==> src/rtl/als_spi_pkg.sv <==
// als_spi_pkg: ADC frame layout shared by the responder and the light-sensor reader.
package als_spi_pkg;
    localparam int LEAD_ZEROS  = 3;
    localparam int DATA_BITS   = 8;
    localparam int FRAME_BITS  = 16;
    localparam int TRAIL_ZEROS = FRAME_BITS - LEAD_ZEROS - DATA_BITS;

    typedef enum logic [1:0] {IDLE, SHIFT, TAIL} state_t;
endpackage

==> src/rtl/sync_edge_det.sv <==
// sync_edge_det: multi-flop synchronizer followed by a registered edge detector.
module sync_edge_det #(
    parameter int   STAGES = 2,
    parameter logic INIT   = 1'b0
) (
    input  logic clk_10Mhz,
    input  logic reset_n,
    input  logic din,
    output logic level,
    output logic rise,
    output logic fall
);
    logic [STAGES-1:0] sync;

    always_ff @(posedge clk_10Mhz or negedge reset_n) begin
        if (!reset_n) begin
            sync  <= {STAGES{INIT}};
            level <= INIT;
            rise  <= 1'b0;
            fall  <= 1'b0;
        end else begin
            sync  <= {sync[STAGES-2:0], din};
            level <= sync[STAGES-1];
            rise  <= sync[STAGES-1] & ~level;
            fall  <= ~sync[STAGES-1] & level;
        end
    end
endmodule

==> src/rtl/als_spi_responder.sv <==
// als_spi_responder: emulates the ambient-light-sensor ADC, serving a 16-bit
// frame {3 zeros, sample, 5 zeros} MSB first; sdata changes on sclk falling edges.
module als_spi_responder
    import als_spi_pkg::*;
#(
    parameter int SYNC_STAGES = 2
) (
    input  logic                 clk_10Mhz,
    input  logic                 reset_n,
    input  logic                 cs_n,
    input  logic                 sclk,
    input  logic [DATA_BITS-1:0] sample_value,
    output logic                 sdata,
    output logic                 sdata_oe,
    output logic                 frame_done,
    output logic                 frame_abort,
    output logic [7:0]           frame_count
);
    localparam int CNT_W = $clog2(FRAME_BITS + 1);
    localparam int BIT_W = $clog2(FRAME_BITS);

    logic cs_lvl, cs_rise, cs_fall, sclk_lvl, sclk_rise, sclk_fall;
    logic start, s_rise, s_fall;
    state_t state, state_n;
    logic [FRAME_BITS-1:0] shift_reg, shift_n;
    logic [CNT_W-1:0] rise_cnt, rise_n;
    logic [BIT_W-1:0] bit_cnt, bit_n;
    logic sdata_n, oe_n, done_n, abort_n;
    logic [7:0] count_n;

    sync_edge_det #(.STAGES(SYNC_STAGES), .INIT(1'b1)) u_cs (
        .clk_10Mhz(clk_10Mhz), .reset_n(reset_n), .din(cs_n),
        .level(cs_lvl), .rise(cs_rise), .fall(cs_fall)
    );

    sync_edge_det #(.STAGES(SYNC_STAGES), .INIT(1'b0)) u_sclk (
        .clk_10Mhz(clk_10Mhz), .reset_n(reset_n), .din(sclk),
        .level(sclk_lvl), .rise(sclk_rise), .fall(sclk_fall)
    );

    // Edge pulses qualified by the settled level they lead to.
    assign start  = cs_fall & ~cs_lvl;
    assign s_rise = sclk_rise & sclk_lvl;
    assign s_fall = sclk_fall & ~sclk_lvl;

    always_comb begin
        state_n = state;
        shift_n = shift_reg;
        rise_n  = rise_cnt;
        bit_n   = bit_cnt;
        oe_n    = sdata_oe;
        done_n  = 1'b0;
        abort_n = 1'b0;
        count_n = frame_count;
        case (state)
            IDLE: if (start) begin
                state_n = SHIFT;
                shift_n = FRAME_BITS'(sample_value) << TRAIL_ZEROS;
                rise_n  = '0;
                bit_n   = '0;
                oe_n    = 1'b1;
            end
            SHIFT: if (cs_rise) begin
                state_n = IDLE;
                abort_n = 1'b1;
                oe_n    = 1'b0;
            end else if (s_rise) begin
                rise_n  = rise_cnt + 1'b1;
                state_n = (rise_n == CNT_W'(FRAME_BITS)) ? TAIL : SHIFT;
            end else if (s_fall) begin
                shift_n = shift_reg << 1;
                bit_n   = bit_cnt + 1'b1;
            end
            TAIL: if (cs_rise) begin
                state_n = IDLE;
                done_n  = 1'b1;
                count_n = frame_count + 1'b1;
                oe_n    = 1'b0;
            end
            default: state_n = IDLE;
        endcase
        sdata_n = (state_n == SHIFT) && shift_n[FRAME_BITS-1];
    end

    always_ff @(posedge clk_10Mhz or negedge reset_n) begin
        if (!reset_n) begin
            state       <= IDLE;
            shift_reg   <= '0;
            rise_cnt    <= '0;
            bit_cnt     <= '0;
            sdata       <= 1'b0;
            sdata_oe    <= 1'b0;
            frame_done  <= 1'b0;
            frame_abort <= 1'b0;
            frame_count <= '0;
        end else begin
            state       <= state_n;
            shift_reg   <= shift_n;
            rise_cnt    <= rise_n;
            bit_cnt     <= bit_n;
            sdata       <= sdata_n;
            sdata_oe    <= oe_n;
            frame_done  <= done_n;
            frame_abort <= abort_n;
            frame_count <= count_n;
        end
    end
endmodule
==> config.mk <==
export PLATFORM = asap7
export DESIGN_NAME = als_spi_responder
export DESIGN_NICKNAME = d
export VERILOG_FILES = /design/src/rtl/als_spi_pkg.sv /design/src/rtl/sync_edge_det.sv /design/src/rtl/als_spi_responder.sv
export SDC_FILE = /design/constraint.sdc
export NUM_CORES = 1
export LEC_CHECK = 0
export ABC_AREA = 1
export BUFFER_PORTS_ARGS = -buffer_cell BUFx2_ASAP7_75t_R
export CAP_MARGIN = 30
export CORE_MARGIN = 0.5
export CORE_UTILIZATION = 60
export CORNER = TC
export DETAILED_ROUTE_END_ITERATION = 10
export GPL_TIMING_DRIVEN = 1
export HOLD_SLACK_MARGIN = 5.0
export PLACE_DENSITY_LB_ADDON = 0.15
export RECOVER_POWER = 25
export SLEW_MARGIN = 40
export SYNTH_ARGS = -nofsm -noshare
export SYNTH_HDL_FRONTEND = slang
export SYNTH_HIERARCHICAL = 1
export SYNTH_MINIMUM_KEEP_SIZE = 0
export SYNTH_SLANG_ARGS = --single-unit
==> constraint.sdc <==
# times in ps, capacitances in fF
create_clock -name clk_10Mhz -period 380 [get_ports clk_10Mhz]
set_input_delay 19 -clock clk_10Mhz [delete_from_list [all_inputs] [get_ports clk_10Mhz]]
set_output_delay 19 -clock clk_10Mhz [all_outputs]
set_load 0.5 [all_outputs]
==> asap7_excerpts/config.mk <==
# Excerpt of asap7/config.mk
# A value set with ?= is a default, which the design's own settings replace.
export DONT_USE_CELLS          = *x1p*_ASAP7* *xp*_ASAP7*
export DONT_USE_CELLS          += SDF* ICG*
export PLACE_DENSITY ?= 0.60
export MIN_ROUTING_LAYER       ?= M2
export MIN_CLK_ROUTING_LAYER   ?= M4
export MAX_ROUTING_LAYER       ?= M7
==> asap7_excerpts/tech.lef <==
# Excerpt of asap7/lef/asap7_tech_1x_201209.lef
LAYER M1
  TYPE ROUTING ;
  DIRECTION VERTICAL ;
  PITCH 0.036 ;
  WIDTH 0.018 ;
END M1
LAYER M2
  TYPE ROUTING ;
  DIRECTION HORIZONTAL ;
  WIDTH 0.018 ;
  PITCH 0.045 0.036 ;
END M2
LAYER M3
  TYPE ROUTING ;
  DIRECTION VERTICAL ;
  PITCH 0.036 ;
  WIDTH 0.018 ;
END M3
LAYER M4
  TYPE ROUTING ;
  DIRECTION HORIZONTAL ;
  PITCH 0.048 ;
  WIDTH 0.024 ;
END M4
LAYER M5
  TYPE ROUTING ;
  DIRECTION VERTICAL ;
  PITCH 0.048 ;
  WIDTH 0.024 ;
END M5
LAYER M6
  TYPE ROUTING ;
  DIRECTION HORIZONTAL ;
  PITCH 0.064 ;
  WIDTH 0.032 ;
END M6
LAYER M7
  TYPE ROUTING ;
  DIRECTION VERTICAL ;
  PITCH 0.064 ;
  WIDTH 0.032 ;
  TYPE ROUTING ;
  DIRECTION VERTICAL ;
END M7
# Excerpt of asap7/lef/asap7sc7p5t_28_R_1x_220121a.lef
SITE asap7sc7p5t
  CLASS CORE ;
  SIZE 0.054 BY 0.270 ;
END asap7sc7p5t
==> asap7_excerpts/setRC.tcl <==
# Excerpt of asap7/setRC.tcl
# Resistance in kohm and capacitance in fF, per um of wire. Final timing uses extracted values instead.
set_layer_rc -layer M2 -resistance 4.62311E-02 -capacitance 1.84542E-01
set_layer_rc -layer M3 -resistance 3.63251E-02 -capacitance 1.53955E-01
set_layer_rc -layer M4 -resistance 2.03083E-02 -capacitance 1.89434E-01
set_layer_rc -layer M5 -resistance 1.93005E-02 -capacitance 1.71593E-01
set_layer_rc -layer M6 -resistance 1.18619E-02 -capacitance 1.76146E-01
set_layer_rc -layer M7 -resistance 1.25311E-02 -capacitance 1.47030E-01
set_wire_rc -signal -resistance 3.23151E-02 -capacitance 1.73323E-01
set_wire_rc -clock -resistance 5.13971E-02 -capacitance 1.44549E-01
==> asap7_excerpts/cells.lib <==
/* Parts of the Liberty data used for synthesis and timing (excerpt, values as in the source). It
   holds, for a selection of cell families, the type with the most instances after synthesis of the
   first run. Some cells of the worst setup path after layout of the first run are included. Delay
   tables are given for some arcs of that path, cut to the rows and columns near its slews and
   loads. The other tables are samples, cut to their first index points. All files have the units
   and conditions of the first. Everything else is left out. */
/* asap7/lib/NLDM/asap7sc7p5t_INVBUF_RVT_TT_nldm_220122.lib.gz */
library (asap7sc7p5t_INVBUF_RVT_TT_nldm_211120) {
  delay_model : table_lookup;
  capacitive_load_unit (1,ff);
  leakage_power_unit : "1pW";
  time_unit : "1ps";
  voltage_unit : "1V";
  nom_temperature : 25;
  nom_voltage : 0.7;
  operating_conditions (PVT_0P7V_25C) {
    process : 1;
    temperature : 25;
    voltage : 0.7;
  }
  lu_table_template (delay_template_7x7_x1) {
    variable_1 : input_net_transition;
    variable_2 : total_output_net_capacitance;
  }
  cell (INVx1_ASAP7_75t_R) {
    area : 0.04374;
    leakage_power () {
      value : 51.1588;
    }
    pin (Y) {
      direction : output;
      function : "!A";
      max_capacitance : 46.08;
    }
    pin (A) {
      direction : input;
      capacitance : 0.619928;
    }
  }
  cell (INVx2_ASAP7_75t_R) {
    area : 0.05832;
    pin (Y) {
      direction : output;
      function : "!A";
      max_capacitance : 92.16;
      timing () {
        related_pin : "A";
        timing_sense : negative_unate;
        timing_type : combinational;
        cell_fall (delay_template_7x7_x1) {
          index_1 ("40, 80");
          index_2 ("2.88, 5.76, 11.52");
          values ( \
            "17.2747, 24.2315, 34.7631", \
            "22.9061, 32.6405, 46.77" \
          );
        }
      }
    }
    pin (A) {
      direction : input;
      capacitance : 1.19281;
    }
  }
}
/* asap7/lib/NLDM/asap7sc7p5t_OA_RVT_TT_nldm_211120.lib.gz */
library (asap7sc7p5t_OA_RVT_TT_nldm_211120) {
  lu_table_template (delay_template_7x7_x1) {
    variable_1 : input_net_transition;
    variable_2 : total_output_net_capacitance;
  }
  cell (OAI21x1_ASAP7_75t_R) {
    area : 0.11664;
    pin (Y) {
      direction : output;
      function : "(!A1 * !A2) + (!B)";
      max_capacitance : 46.08;
      timing () {
        related_pin : "A1";
        timing_sense : negative_unate;
        timing_type : combinational;
        cell_rise (delay_template_7x7_x1) {
          index_1 ("10, 20, 40");
          index_2 ("5.76, 11.52, 23.04");
          values ( \
            "31.5702, 53.9106, 98.4307", \
            "34.8714, 57.1136, 101.681", \
            "41.7025, 63.7443, 108.134" \
          );
        }
      }
    }
    pin (A1) {
      direction : input;
      capacitance : 1.1124;
    }
    pin (A2) {
      direction : input;
      capacitance : 0.952497;
    }
    pin (B) {
      direction : input;
      capacitance : 1.25069;
    }
  }
}
/* asap7/lib/NLDM/asap7sc7p5t_SEQ_RVT_TT_nldm_220123.lib */
library (asap7sc7p5t_SEQ_RVT_TT_nldm_220123) {
  lu_table_template (delay_template_7x7) {
    variable_1 : input_net_transition;
    variable_2 : total_output_net_capacitance;
  }
  power_lut_template (passive_power_template_7x1) {
    variable_1 : input_transition_time;
  }
  cell (DFFASRHQNx1_ASAP7_75t_R) {
    area : 0.37908;
    leakage_power () {
      value : 288.555;
    }
    pin (QN) {
      direction : output;
      function : "IQN";
      max_capacitance : 46.08;
      timing () {
        related_pin : "CLK";
        timing_sense : non_unate;
        timing_type : rising_edge;
        cell_rise (delay_template_7x7) {
          index_1 ("20, 40");
          index_2 ("1.44, 2.88, 5.76, 11.52");
          values ( \
            "61.5683, 70.0939, 84.197, 108.496", \
            "67.1315, 75.668, 89.7751, 114.05" \
          );
        }
      }
    }
    pin (CLK) {
      direction : input;
      capacitance : 0.462899;
      internal_power () {
        when : "(!D * !RESETN * !SETN * !QN)";
        rise_power (passive_power_template_7x1) {
          index_1 ("5, 10");
          values ( \
            "0.267014, 0.264108" \
          );
        }
      }
    }
    pin (D) {
      direction : input;
      capacitance : 0.561679;
    }
    pin (RESETN) {
      direction : input;
      capacitance : 0.73979;
    }
    pin (SETN) {
      direction : input;
      capacitance : 1.07945;
    }
    ff (IQN,IQNN) {
      clear : "!SETN";
      clocked_on : "CLK";
      next_state : "!D";
      preset : "!RESETN";
    }
  }
}
/* asap7/lib/NLDM/asap7sc7p5t_SIMPLE_RVT_TT_nldm_211120.lib.gz */
library (asap7sc7p5t_SIMPLE_RVT_TT_nldm_211120) {
  lu_table_template (delay_template_7x7_x1) {
    variable_1 : input_net_transition;
    variable_2 : total_output_net_capacitance;
  }
  power_lut_template (power_template_7x7_x1) {
    variable_1 : input_transition_time;
    variable_2 : total_output_net_capacitance;
  }
  cell (NAND2x1_ASAP7_75t_R) {
    area : 0.08748;
    leakage_power () {
      value : 91.2355;
    }
    pin (Y) {
      direction : output;
      function : "(!A) + (!B)";
      max_capacitance : 46.08;
      timing () {
        related_pin : "A";
        timing_sense : negative_unate;
        timing_type : combinational;
        cell_rise (delay_template_7x7_x1) {
          index_1 ("10, 20, 40");
          index_2 ("0.72, 1.44, 2.88");
          values ( \
            "12.0925, 15.154, 20.9162", \
            "15.7507, 18.7545, 24.5881", \
            "21.3315, 25.3203, 32.1452" \
          );
        }
      }
      timing () {
        related_pin : "B";
        timing_sense : negative_unate;
        timing_type : combinational;
        cell_fall (delay_template_7x7_x1) {
          index_1 ("40, 80, 160");
          index_2 ("0.72, 1.44, 2.88");
          values ( \
            "12.9037, 16.8992, 23.1671", \
            "15.9811, 21.3879, 30.0204", \
            "19.2702, 26.6206, 38.4652" \
          );
        }
      }
      internal_power () {
        related_pin : "B";
        rise_power (power_template_7x7_x1) {
          index_1 ("5, 10");
          index_2 ("0.72, 1.44");
          values ( \
            "0.193895, 0.201608", \
            "0.186267, 0.19231" \
          );
        }
      }
    }
    pin (A) {
      direction : input;
      capacitance : 0.990183;
    }
    pin (B) {
      direction : input;
      capacitance : 0.990331;
    }
  }
  cell (NAND2x2_ASAP7_75t_R) {
    area : 0.1458;
    pin (Y) {
      direction : output;
      function : "(!A) + (!B)";
      max_capacitance : 92.16;
      timing () {
        related_pin : "B";
        timing_sense : negative_unate;
        timing_type : combinational;
        cell_rise (delay_template_7x7_x1) {
          index_1 ("10, 20, 40");
          index_2 ("2.88, 5.76");
          values ( \
            "13.3457, 19.2224", \
            "16.9193, 22.8014", \
            "22.6464, 30.0821" \
          );
        }
      }
    }
    pin (A) {
      direction : input;
      capacitance : 1.92205;
    }
    pin (B) {
      direction : input;
      capacitance : 2.03952;
    }
  }
  cell (NOR2x1_ASAP7_75t_R) {
    area : 0.08748;
    leakage_power () {
      value : 82.0628;
    }
    pin (Y) {
      direction : output;
      function : "(!A * !B)";
      max_capacitance : 46.08;
    }
    pin (A) {
      direction : input;
      capacitance : 1.00136;
    }
    pin (B) {
      direction : input;
      capacitance : 1.01718;
    }
  }
  cell (NOR2x2_ASAP7_75t_R) {
    area : 0.1458;
    pin (Y) {
      direction : output;
      function : "(!A * !B)";
      max_capacitance : 92.16;
      timing () {
        related_pin : "B";
        timing_sense : negative_unate;
        timing_type : combinational;
        cell_fall (delay_template_7x7_x1) {
          index_1 ("10, 20, 40");
          index_2 ("2.88, 5.76");
          values ( \
            "11.6296, 16.5004", \
            "14.945, 20.0166", \
            "19.7415, 26.3428" \
          );
        }
      }
    }
    pin (A) {
      direction : input;
      capacitance : 1.93079;
    }
    pin (B) {
      direction : input;
      capacitance : 2.05083;
    }
  }
}
# Word level (Yosys, flattened, before mapping)
# Index checks and enable logic that the tools add are counted.
# totals
ff_bits	45
word_cells	70
# classes
n_addsub	2
eq_ne	10
n_mux	21
bitwise_logic	11
n_reduce_logical	9
# op_table
op	n
$mux W16	4
$pmux W16 S2	1
$mux W5	3
$mux W2	5
$ne A2 B2 Y1 const B	5
$pmux W5 S2	1
$add A8 B1 Y8 const B	1
$and A1 B1 Y1	7
$pmux W2 S3	1
$add A5 B1 Y5 const B	1
$eq A5 B5 Y1 const B	1
$mux W1	5
$reduce_and A5 Y1	1
$eq A2 B1 Y1 const B	2
$not A1 Y1	4
$reduce_and A4 Y1	1
$reduce_bool A2 Y1	2
$reduce_and A3 Y1	1
$eq A2 B2 Y1 const B	1
$logic_not A2 Y1	1
$ne A2 B1 Y1 const B	1
$pmux W1 S2	1
$reduce_and A2 Y1	1
$reduce_or A2 Y1	1
$logic_and A1 B1 Y1	1

# Logic depth before layout (Yosys ltp)
# Gate-level depths: netlist of the first run.
# logic_depth
word_depth	8
mapped_depth	8
ltp_nobuf	8

# By module
# Netlist of the first run, hierarchy kept.
# modules_own_cells
module	n_inst	cells_per_inst	area_per_inst_um2	seq_area_each_um2
als_spi_responder	1	159	22.657	11.372
sync_edge_det	2	13	2.537	1.895

# Worst setup path before layout of the first run
# Ideal clock, no wire load.
# synth_path
path_type	register -> register
from	register u_cs.level
to	register shift_reg[13]
setup_ps	28.1
arrival_time_ps	215.0
t_required_ps	351.9
slack_ps	136.9
stages_incl_launch_ff	8
cell_sequence	DFFASRHQNx1 -> INVx4 -> NOR2x1 -> NAND2x1 -> NOR2x1 -> OAI21x1 -> INVx2 -> OAI22x1
# synth_between
elab_chain_len	4
# synth_rtl
item	line	source
start: declaration	sync_edge_det.sv:9	output logic level,
start signal: assignment	sync_edge_det.sv:23	level <= sync[STAGES-1];
$not A1 Y1	als_spi_responder.sv:42	assign start = cs_fall & ~cs_lvl;
$and A1 B1 Y1	als_spi_responder.sv:42	
$ne A2 B2 Y1 (no line)	-	
$reduce_and A5 Y1 (no line)	-	
end signal: assignment	als_spi_responder.sv:98	shift_reg <= shift_n;
end: declaration	als_spi_responder.sv:25	logic [FRAME_BITS-1:0] shift_reg, shift_n;
# No other way between the ends.
# A chain may end at the register's enable or synchronous reset.

# Worst setup path in the final report of the first run
# layout_path
from	register state[0]
to	register shift_reg[7]
# layout_between
elab_chain_len	3
elab_cells_between_ends	9
classes_between	eq/ne (5); mux (1); reduce/logical (3)
# layout_rtl
item	line	source
start: declaration	als_spi_responder.sv:24	state_t state, state_n;
start signal: assignment	als_spi_responder.sv:97	state <= state_n;
$eq A2 B1 Y1 / $logic_not A2 Y1 (equally long branches)	als_spi_responder.sv:55	case (state)
$ne A2 B2 Y1 (no line) / $reduce_bool A2 Y1 (equally long branches)	-	
$reduce_and A5 Y1 (no line)	-	
# Several ways; a longest one is shown, not always the timed one.

# Use of the excerpt's cells after synthesis of the first run
# synth_cells_by_type
cell_type	n	area_um2
INVx1	42	1.837
DFFASRHQNx1	40	15.163
NAND2x1	27	2.362
NOR2x1	11	0.962
NOR2x2	5	0.729
INVx2	4	0.233
OAI21x1	2	0.233
NAND2x2	1	0.146
other types (18)	53	6.065
all cells	185	27.731

# Slew, load and delay along the final worst setup path of the first run
# Loads are pin plus wire capacitance. Wire resistance can move a delay away from a plain table lookup.
# layout_launch
path_type	register -> register
launch_clk_at_ps	53.3
# layout_arcs
cell_type	pins	edges	input_wire_delay_ps	in_slew_ps	output_load_fF	arc_delay_ps	t_out_ps
DFFASRHQNx1	CLK to QN	rise to rise	0.0	36.4	4.86	84.2	137.6
INVx2	A to Y	rise to fall	0.2	58.0	3.82	22.4	160.1
NAND2x2	B to Y	fall to rise	0.3	26.7	3.92	21.1	181.4
NOR2x2	B to Y	rise to fall	0.2	33.5	4.60	21.7	203.3
OAI21x1	A1 to Y	fall to rise	0.2	31.1	9.99	54.1	257.7
NAND2x1	B to Y	rise to fall	2.0	96.7	1.17	20.2	280.0
NAND2x1	A to Y	fall to rise	0.1	26.1	0.70	17.4	297.5
# layout_capture
arrival_time_ps	297.5
t_required_ps	414.7
slack_ps	117.1

==> impl_metrics.toml, run 1 <==
[floorplan]
ioPinCount = 24
die_y_um = 7.798
core_area_um2 = 45.56
chipWidth_um = 7.798
rows = 25
die_area_um2 = 60.81
initial_utilization = 0.6086

[logic_synthesis]
yosys.area_share.simple = 0.2040
synthAdderAreaFrac = 0
synthArstFlopShare = 1.000
ys_types = 26
syn_inst = 185
synth-xor-area-share = 0.03470
synth_sequential_area_ratio = 0.5468
synth.top_cell.area_share = 0.5468
synth_common_cells = "INVx1 (42), DFFASRHQNx1 (40), NAND2x1 (27)"
synth-compound-area-share = 0.1167
synth_top_area_cell = "DFFASRHQNx1"
synth_comb_area_leader = "simple AND/OR/NAND/NOR gates"
ys.flop_type = "DFFASRHQNx1"
synth_area_leaders = "DFFASRHQNx1 (55%), NAND2x1 (8.5%), INVx1 (6.6%)"
synth_area_per_cell_um2 = 0.1499
synth_area_um2 = 27.73
yosysWarnings = 34
ys_ff_latch = 40
synth_most_common_cell = "INVx1"

[placement]
dp_hpwl_um = 270.4
place_congestion = 0.5234
place_area_um2 = 32.41
pre_cts_slack_ps = 123.6
portBuffers = 23

[pwr]
peakVddDrop_mv = 1.825
p_int_w = 0.0001584
comb_power_share = 0.232
p_leak_nw = 22.14
seqPwrFrac = 0.474
swShare = 0.3471
clockPowerShare = 0.294
power_density_nw_per_um2 = 6957
p_switching_w = 0.00008423

[clock_tree]
cts_sinks = 40
holdBufCountCts = 22
h-tree-depth = 2
postCtsResizedCells = 0
clkTransAtPathRegs_ps = 36
cts_setup_buffers = 0
insertion_delay_ps = 53
cts_buffers = 5
cts_tree = "done"
cts_buffer_depth = 2
root_buffer = "BUFx2"

[timing]
fin_tns_setup_ps = 0
clock_skew_ps = 5.426
setup_violations = 0
slew_viol_final = 0
worst_slew_pin_slew_ps = 173.4
clock.fmax_ghz = 3.804
period_needed_ps = 262.9
worst_slack_ps = 117.1
hold_viol = 0
rsz0062_at_grt = "no"
period_share = 0.6918
slew_headroom = 0.4582

[global_routing]
grt_max_degree = 41
grt_overflow = 0
grt_pass1_vias = 1640
grt_pass1_wl_um = 672
grt_usage = 0.08981

[critical_path]
crit_arrival_ps = 298
setup.worst_path.end_class = "flip-flop"
worstSetupPathType = "flip-flop to flip-flop"
crit_required_ps = 415
path_max_fanout = 9
cp-start-kind = "flip-flop"

[route]
route.antenna.remaining_nets = 0
viasPerCell = 5.268
wl_per_cell_um = 1.160
vias = 1712
finalWirelength_um = 377
drt-initial-drc-count = 13
dr.pass1.iters = 4
drc = 0

[cells_and_area]
final_cell_area_um2 = 34.88
drive_above_1_share = 0.2873
design.final.nets = 286
syn2layout_area_growth_pct = 25.76
antenna-diode-count = 0
largest_reg_flops = 11

[status]
status = "completed"

[job]
drv_cap = 0

[worst_hold_path]
hp-class = "primary input to asynchronous set/reset pin"
worst max-delay path: stages (launching register included):
cell	delay [ps]
DFFASRHQNx1	84
INVx2	22
NAND2x2	21
NOR2x2	22
OAI21x1	54
NAND2x1	20
NAND2x1	17
power by group through the flow:
stage,registers (W),clock network (W),logic [W]
2_1_floorplan,0.000117,0,0.0000430
3_3_place_gp,0.000118,0,0.0000514
3_5_place_dp,0.000118,0,0.0000519
4_1_cts,0.000115,0.0000717,0.0000558
5_1_grt,0.000116,0.0000760,0.0000596
6_report,0.000115,0.0000713,0.0000564
worst paths after layout:
| kind | startpoint | to | slack (ps) | depth (start not counted) |
|---|---|---|---|---|
| setup / recovery | state[0]$_DFF_PN0_ | shift_reg[7]$_DFFE_PN0P_ | 117 | 6 |
| hold / removal | reset_n | rise_cnt[2]$_DFFE_PN0P_ | 10 | 2 |
| setup reg to reg | state[0]$_DFF_PN0_ | shift_reg[7]$_DFFE_PN0P_ | 117 | 6 |
| hold reg to reg | u_cs/sync[0]$_DFF_PN1_ | u_cs/sync[1]$_DFF_PN1_ | 45 | 1 |
| max in group asynchronous | reset_n | u_cs/level$_DFF_PN1_ | 295 | 2 |
| min in group clk_10Mhz | sclk | u_sclk/sync[0]$_DFF_PN0_ | 11 | 4 |
area by class of cell:
| type | count | area [µm²] |
|---|---|---|
| clock buffer | 7 | 0.7144 |
| clock inverter | 1 | 0.07290 |
| fill | 225 | 10.69 |
| inverter | 50 | 2.420 |
| multi-input combinational | 90 | 9.856 |
| sequential | 40 | 15.16 |
| tap | 50 | 1.458 |
| tie | 40 | 1.750 |
| timing repair buffer | 47 | 3.441 |
cell families (layout without fill, tap and decap cells):
kind of cell           count (synthesis)  after routing
other                                  3             40
flip-flops                            40             40
XOR/XNOR                               6              6
AO/OA/AOI/OAI                         27             27
AND/OR/NAND/NOR                       57             57
buffers and inverters                 52            105
routing by layer:
metal	routed length, µm	global-route usage	vias to the layer above	share of wire
M2	142	0.2007	922	0.38
M3	194	0.1822	84	0.51
M7	0	0	-	0
M5	9	0.02673	0	0.024
M6	0	0	0	0
M1	-	-	689	-
M4	31	0.03187	17	0.082
stage by stage:
stage	instances	util	power [W]	hold slack [ps]
2_1_floorplan	222	-	0.0001598	-7.668
3_3_place_gp	294	0.7114	0.0001693	24.38
3_5_place_dp	294	0.7114	0.0001701	24.45
4_1_cts	324	0.7638	0.0002426	8.671
5_1_grt	325	0.7654	0.0002515	6.014
6_report	325	0.7654	0.0002426	10.25
cell usage in the layout, fill, tap and decap left out, types with 2 or more instances in the layout:
cell	instances
AND3x1	4
DFFASRHQNx1	40
AOI22x1	8
XOR2x2	6
TIEHIx1	40
NAND3x1	3
INVx1	42
NOR2x1	11
INVx4	4
AOI21x1	6
AND2x2	2
OA21x2	2
NOR2x2	5
OAI21x1	2
BUFx2	51
INVx2	4
NAND2x1	27
BUFx8	2
AO21x1	6
OAI22x1	2
Note: power is estimated with default switching activity, not from simulation.
==> run 2, diff against run 1 <==
--- a/config.mk
+++ b/config.mk
@@ -9,7 +9,7 @@
 export BUFFER_PORTS_ARGS = -buffer_cell BUFx2_ASAP7_75t_R
 export CAP_MARGIN = 30
 export CORE_MARGIN = 0.5
-export CORE_UTILIZATION = 60
+export CORE_UTILIZATION = 52
 export CORNER = TC
 export DETAILED_ROUTE_END_ITERATION = 10
 export GPL_TIMING_DRIVEN = 1
==> constraint.sdc (replaced) <==
# times in ps, capacitances in fF
create_clock -name clk_10Mhz -period 210 [get_ports clk_10Mhz]
set_input_delay 10.5 -clock clk_10Mhz [delete_from_list [all_inputs] [get_ports clk_10Mhz]]
set_output_delay 10.5 -clock clk_10Mhz [all_outputs]
set_load 0.5 [all_outputs]
==> run 2 against run 1 <==
Compared with the run above:
- the run now ends with negative setup slack unresolved
- hold slack worse by 0.57 ps
- final cell count is 13% higher
- non-clock buffer count is 39 higher
- first-iteration DRC count is 7.7% higher
- sequential power is 77% higher
- clock-buffer cell count is 1 higher
- setup slack worse by 140 ps
- largest power group unchanged
- highest routed layer unchanged
==> impl_metrics.toml, run 2 (same netlist as run 1, synthesis figures left out) <==
[critical_path]
setup.worst_path.end_class = "flip-flop"
worstSetupPathType = "flip-flop to flip-flop"
worstReg2RegStart = "u_cs/level$_DFF_PN1_"
crit_path_top_delay_cell = "DFFASRHQNx1"
reg2reg_slack_ps = -25
crit_arrival_ps = 270
worstReg2RegEnd = "shift_reg[8]$_DFFE_PN0P_"
path_max_fanout = 4
critPathMaxStageDelay_ps = 77
cp_cell_sequence = "INVx4, NOR2x2, NAND2x1, NOR2x1, OAI21x1, BUFx3, NAND2x1, NAND2x1"
cp-start-kind = "flip-flop"
crit_required_ps = 244
worstRegToRegCells = 8
crit_top_cell = "NAND2x1"

[worst_hold_path]
hold-path-cell-count = 5
hold_start = "sample_value[7]"
hold_path_end = "shift_reg[12]$_DFFE_PN0P_"
hp-class = "primary input to flip-flop"

[floorplan]
die_area_um2 = 68.92
rows = 26
ioPinCount = 24
core_area_um2 = 50.80
initial_utilization = 0.5459
chipWidth_um = 8.302
die_y_um = 8.302

[cells_and_area]
drive_above_1_share = 0.4045
final_cell_mix = "BUFx2 (62), INVx1 (41), DFFASRHQNx1 (40), TIEHIx1 (40), NAND2x1 (22)"
fillers = 274
design.final.nets = 325
final_cell_area_um2 = 39.35
syn2layout_area_growth_pct = 41.90
antenna-diode-count = 0
layout_commonest_cell = "BUFx2"
largest_reg_flops = 11

[pwr]
p_switching_w = 0.0001590
peakVddDrop_mv = 2.841
power_density_nw_per_um2 = 11700
p_leak_nw = 29.44
comb_power_share = 0.301
clockPowerShare = 0.255
swShare = 0.3456
seqPwrFrac = 0.444
p_int_w = 0.0003012

[job]
drv_cap = 0

[global_routing]
grt_max_degree = 22
grt_pass1_vias = 1831
grt_pass1_wl_um = 775
grt_usage = 0.09016
grt_overflow = 0

[timing]
period_needed_ps = 235.1
period_share = 1.120
rsz0062_at_grt = "yes"
setup_violations = 26
worst_slew_pin_slew_ps = 100.8
clock.fmax_ghz = 4.253
worst_slack_ps = -25.11
clock_skew_ps = 5.398
hold_viol = 0
slew_headroom = 0.6850
slew_viol_final = 0

[route]
drt-initial-drc-count = 14
finalWirelength_um = 449
drc = 0
dr.pass1.iters = 3
vias = 1875
viasPerCell = 5.123
route.antenna.remaining_nets = 0
wl_per_cell_um = 1.227

[status]
status = "complete, but fails checks"
violations = "negative setup slack"

[clock_tree]
root_buffer = "BUFx2"
cts_tree = "done"
cts_buffers = 5
cts_sinks = 40
insertion_delay_ps = 52
h-tree-depth = 2
clkTransAtPathRegs_ps = 35
cts_buffer_depth = 2

[placement]
dp_hpwl_um = 323.4
place_area_um2 = 34.86
portBuffers = 23
pre_cts_slack_ps = -19.27
place_congestion = 0.5394
## run 2: cell count changes in the layout (fill, tap and decap cells not counted), sizes merged
cell  before  now
INV       51   50
BUF       54   94
## run 2: timing repair
item                                   in CTS  in global routing
gates resized for setup                     6                 14
setup endpoints to repair                  23                 28
setup buffers                               5                  3
gates cloned                                0                  0
hold buffers                               29                  2
pin swaps                                  11                 17
endpoints found under the hold margin      29                  2
## run 2: power by group through the flow
stage          logic [W]  registers [W]  clock network (W)
5_1_grt         0.000145       0.000206           0.000126
4_1_cts         0.000128       0.000205           0.000119
6_report        0.000138       0.000204           0.000117
3_5_place_dp    0.000116       0.000210                  0
2_1_floorplan  0.0000779       0.000211                  0
3_3_place_gp    0.000116       0.000210                  0
## run 2: cell type report
type                       count  area (µm²)  area share
timing repair buffer          86       7.363      0.1871
tie                           40       1.750     0.04446
inverter                      50       2.493     0.06336
tap                           52       1.516     0.03853
clock buffer                   8      0.6853     0.01741
sequential                    40       15.16      0.3853
multi-input combinational     90       10.38      0.2638
## run 2: worst max-delay path by stage
stage | startpoint | to | slack [ps] | cells after the start
2_1_floorplan | u_cs/level$_DFF_PN1_ | shift_reg[13]$_DFFE_PN0P_ | -32 | 7
4_1_cts | u_cs/level$_DFF_PN1_ | shift_reg[8]$_DFFE_PN0P_ | -23 | 8
5_1_grt | u_cs/level$_DFF_PN1_ | shift_reg[8]$_DFFE_PN0P_ | -32 | 8
3_3_place_gp | u_cs/level$_DFF_PN1_ | shift_reg[8]$_DFFE_PN0P_ | -16 | 8
6_report | u_cs/level$_DFF_PN1_ | shift_reg[8]$_DFFE_PN0P_ | -25 | 8
3_5_place_dp | u_cs/level$_DFF_PN1_ | shift_reg[13]$_DFFE_PN0P_ | -19 | 8
## run 2: worst max-delay path: cells and delay by family (launching register included)
family          cells  cell delay (ps)
simple gates        5               74
flops               1               77
buf+inv             2               42
compound gates      1               21
## run 2: per-stage QoR
stage	hold slack, ps	total power (W)	cells	TNS, ps	util
2_1_floorplan	-16.17	0.0002893	222	-502.2	-
3_3_place_gp	15.93	0.0003257	320	-202.4	0.6863
3_5_place_dp	15.95	0.0003267	320	-262.7	0.6863
4_1_cts	5.222	0.0004519	361	-349.1	0.7557
5_1_grt	7.032	0.0004764	366	-547.4	0.7747
6_report	9.675	0.0004603	366	-362.3	0.7747
## run 2: metal layers
metal | up-vias | track usage | wire length, µm
M2 | 1011 | 0.2046 | 166
M1 | 767 | - | -
M5 | 0 | 0.03135 | 16
M3 | 75 | 0.1824 | 238
M6 | 0 | 0 | 0
M7 | - | 0 | 0
M4 | 22 | 0.02446 | 27
==> run 3, diff against run 2 <==
--- a/config.mk
+++ b/config.mk
@@ -19,6 +19,4 @@
 export SLEW_MARGIN = 40
 export SYNTH_ARGS = -nofsm -noshare
 export SYNTH_HDL_FRONTEND = slang
-export SYNTH_HIERARCHICAL = 1
-export SYNTH_MINIMUM_KEEP_SIZE = 0
 export SYNTH_SLANG_ARGS = --single-unit
==> run 3 against run 2 <==
Compared with the run above:
- the flow still finishes with violations (negative setup slack)
- first-iteration DRC count increased by 64%
- global-route usage fell by 0.39 points
- area after synthesis about the same
- via count down 0.64%
- clock power increased by 30%
- sequential share of layout area down 0.057 points
- largest cell class unchanged
- largest power group unchanged
==> impl_metrics.toml, run 3 <==
[status]
status = "complete, but fails checks"
violations = "negative setup slack"

[floorplan]
initial_utilization = 0.5462
die_area_um2 = 68.96
rows = 26
ioPinCount = 24
core_area_um2 = 50.80
die_y_um = 8.304
chipWidth_um = 8.304

[cells_and_area]
final_cell_area_um2 = 39.41
final_cell_mix = "BUFx2 (65), DFFASRHQNx1 (40), TIEHIx1 (40), INVx1 (37), BUFx3 (21)"
design.final.nets = 319
fillers = 239
register_area_um2 = 15.16
antenna-diode-count = 0
layout_commonest_cell = "BUFx2"
drive_above_1_share = 0.4221
largest_reg_flops = 11
multi_input_area_um2 = 10.44
syn2layout_area_growth_pct = 42.04

[route]
drt-initial-drc-count = 23
wl_m4_um = 30
drc = 0
dr.pass1.iters = 3
vias = 1863
wl_m2_um = 160
wl_per_cell_um = 1.203
top_layer_used = "M5"
viasPerCell = 5.175
route.antenna.remaining_nets = 0
finalWirelength_um = 433
wl_m3_um = 228

[critical_path]
crit_arrival_ps = 267
path_max_fanout = 7
worstSetupPathType = "flip-flop to flip-flop"
cp-start-kind = "flip-flop"
crit_required_ps = 247
setup.worst_path.end_class = "flip-flop"

[global_routing]
grt_overflow = 0
grt_usage = 0.08621
grt_max_degree = 24
grt_pass1_vias = 1750
grt_pass1_wl_um = 729

[placement]
portBuffers = 23
place_area_um2 = 34.80
pre_cts_slack_ps = -22.46
dp_hpwl_um = 299
place_congestion = 0.5297

[logic_synthesis]
yosys.area_share.simple = 0.1813
synth_area_leaders = "DFFASRHQNx1 (55%), INVx1 (6.3%), NAND2x1 (5.0%)"
ys_types = 29
synthAdderAreaFrac = 0
synth.top_cell.area_share = 0.5465
synth_comb_area_leader = "simple AND/OR/NAND/NOR gates"
ys_ff_latch = 40
syn_inst = 174
synth_area_per_cell_um2 = 0.1595
synth_sequential_area_ratio = 0.5465
yosysWarnings = 1
synth_area_um2 = 27.75
synth-compound-area-share = 0.1456
synth_common_cells = "DFFASRHQNx1 (40), INVx1 (40), NAND2x1 (16)"
ys.flop_type = "DFFASRHQNx1"
synth-xor-area-share = 0.04046
synth_top_area_cell = "DFFASRHQNx1"
synthArstFlopShare = 1.000

[pwr]
peakVddDrop_mv = 3.549
power_density_nw_per_um2 = 12950
p_leak_nw = 29.09

[clock_tree]
h-tree-depth = 2
cts_sinks = 40
cts_buffer_depth = 2
root_buffer = "BUFx2"
cts_tree = "done"
cts_buffers = 5
clkTransAtPathRegs_ps = 35
insertion_delay_ps = 55

[timing]
hold_viol = 0
worst_slack_ps = -19.69
rsz0062_at_grt = "yes"
clock_skew_ps = 6.141
slew_headroom = 0.6725
period_share = 1.094
clock.fmax_ghz = 4.354
setup_violations = 24
worst_slew_pin_slew_ps = 104.8
slew_viol_final = 0
period_needed_ps = 229.7

[job]
drv_cap = 0

[worst_hold_path]
hp-class = "primary input to flip-flop"
-- run 3: cell count changes in the layout (fill, tap and decap cells not counted), moves of 4 or more --
cell and change:
NAND2x1 -8, NOR2x1 +4, AO21x1 -5, INVx4 -5
INVx1 -4, OAI21x1 +6
-- run 3: path summary, 6_finish.rpt --
kind                                     startpoint  cells past startpoint  slack (ps)                        end
max                              state[1]$_DFF_PN0_                      8         -20   shift_reg[6]$_DFFE_PN0P_
min                                 sample_value[5]                      5           8  shift_reg[10]$_DFFE_PN0P_
max reg2reg                      state[1]$_DFF_PN0_                      8         -20   shift_reg[6]$_DFFE_PN0P_
min reg2reg                u_sclk.sync[0]$_DFF_PN0_                      1          45   u_sclk.sync[1]$_DFF_PN0_
max in group asynchronous                   reset_n                      5         119     u_cs.sync[1]$_DFF_PN1_
min in group asynchronous                   reset_n                      5          14    shift_reg[15]$_DFF_PN0_
-- run 3: logic make-up (layout without fill, tap and decap cells) --
family          after synthesis  in the layout
simple gates                 47             47
buf+inv                      47            142
flops                        40             40
compound gates               32             32
xor+xnor                      7              7
other cells                   1             40
-- run 3: timing repair --
action                     CTS  global route
resized for setup            7             2
setup endpoints to repair   24            25
pin swaps                    6             4
setup buffers                6             2
hold buffers                32             3
hold endpoints to repair    33             3
-- run 3: worst max-delay path: stages, from the launching register on --
cell,delay (ps)
DFFASRHQNx1,83
INVx4,15
NOR2x2,16
NAND2x2,22
INVx3,11
NOR2x2,14
BUFx6f,23
OAI21x1,13
NAND2x1,13
-- run 3: final cells by class --
class	instances	area share
well taps	52	0.03848
clock buffers	8	0.02405
inverters	44	0.05253
multi-input cells	86	0.2649
tie cells	40	0.04440
flip-flops and latches	40	0.3848
repair buffers	90	0.1909
-- run 3: power breakdown --
group          internal (W)  switching (W)
Sequential         0.000195      0.0000183
Combinational     0.0000642      0.0000810
Clock             0.0000798      0.0000720
Total              0.000339       0.000171
-- run 3: metrics by stage --
| stage | std cells | TNS, ps | power [W] | hold slack [ps] | util |
|---|---|---|---|---|---|
| after detailed placement | 309 | -265.9 | 0.0003436 | 15.95 | 0.6851 |
| after floorplan | 213 | -194.3 | 0.0003056 | -16.17 | - |
| after global routing | 360 | -524.1 | 0.0005263 | 7.048 | 0.7758 |
| after global placement | 309 | -212.5 | 0.0003425 | 15.89 | 0.6851 |
| final | 360 | -317.3 | 0.0005102 | 8.176 | 0.7758 |
| after CTS | 355 | -282.2 | 0.0005064 | 5.053 | 0.7652 |
-- run 3: metal layers --
metal  vias up  track usage
M1         753            -
M2        1015       0.1886
M3          74       0.1706
M4          21      0.03486
M5           0      0.03071
M6           0            0
M7           -            0
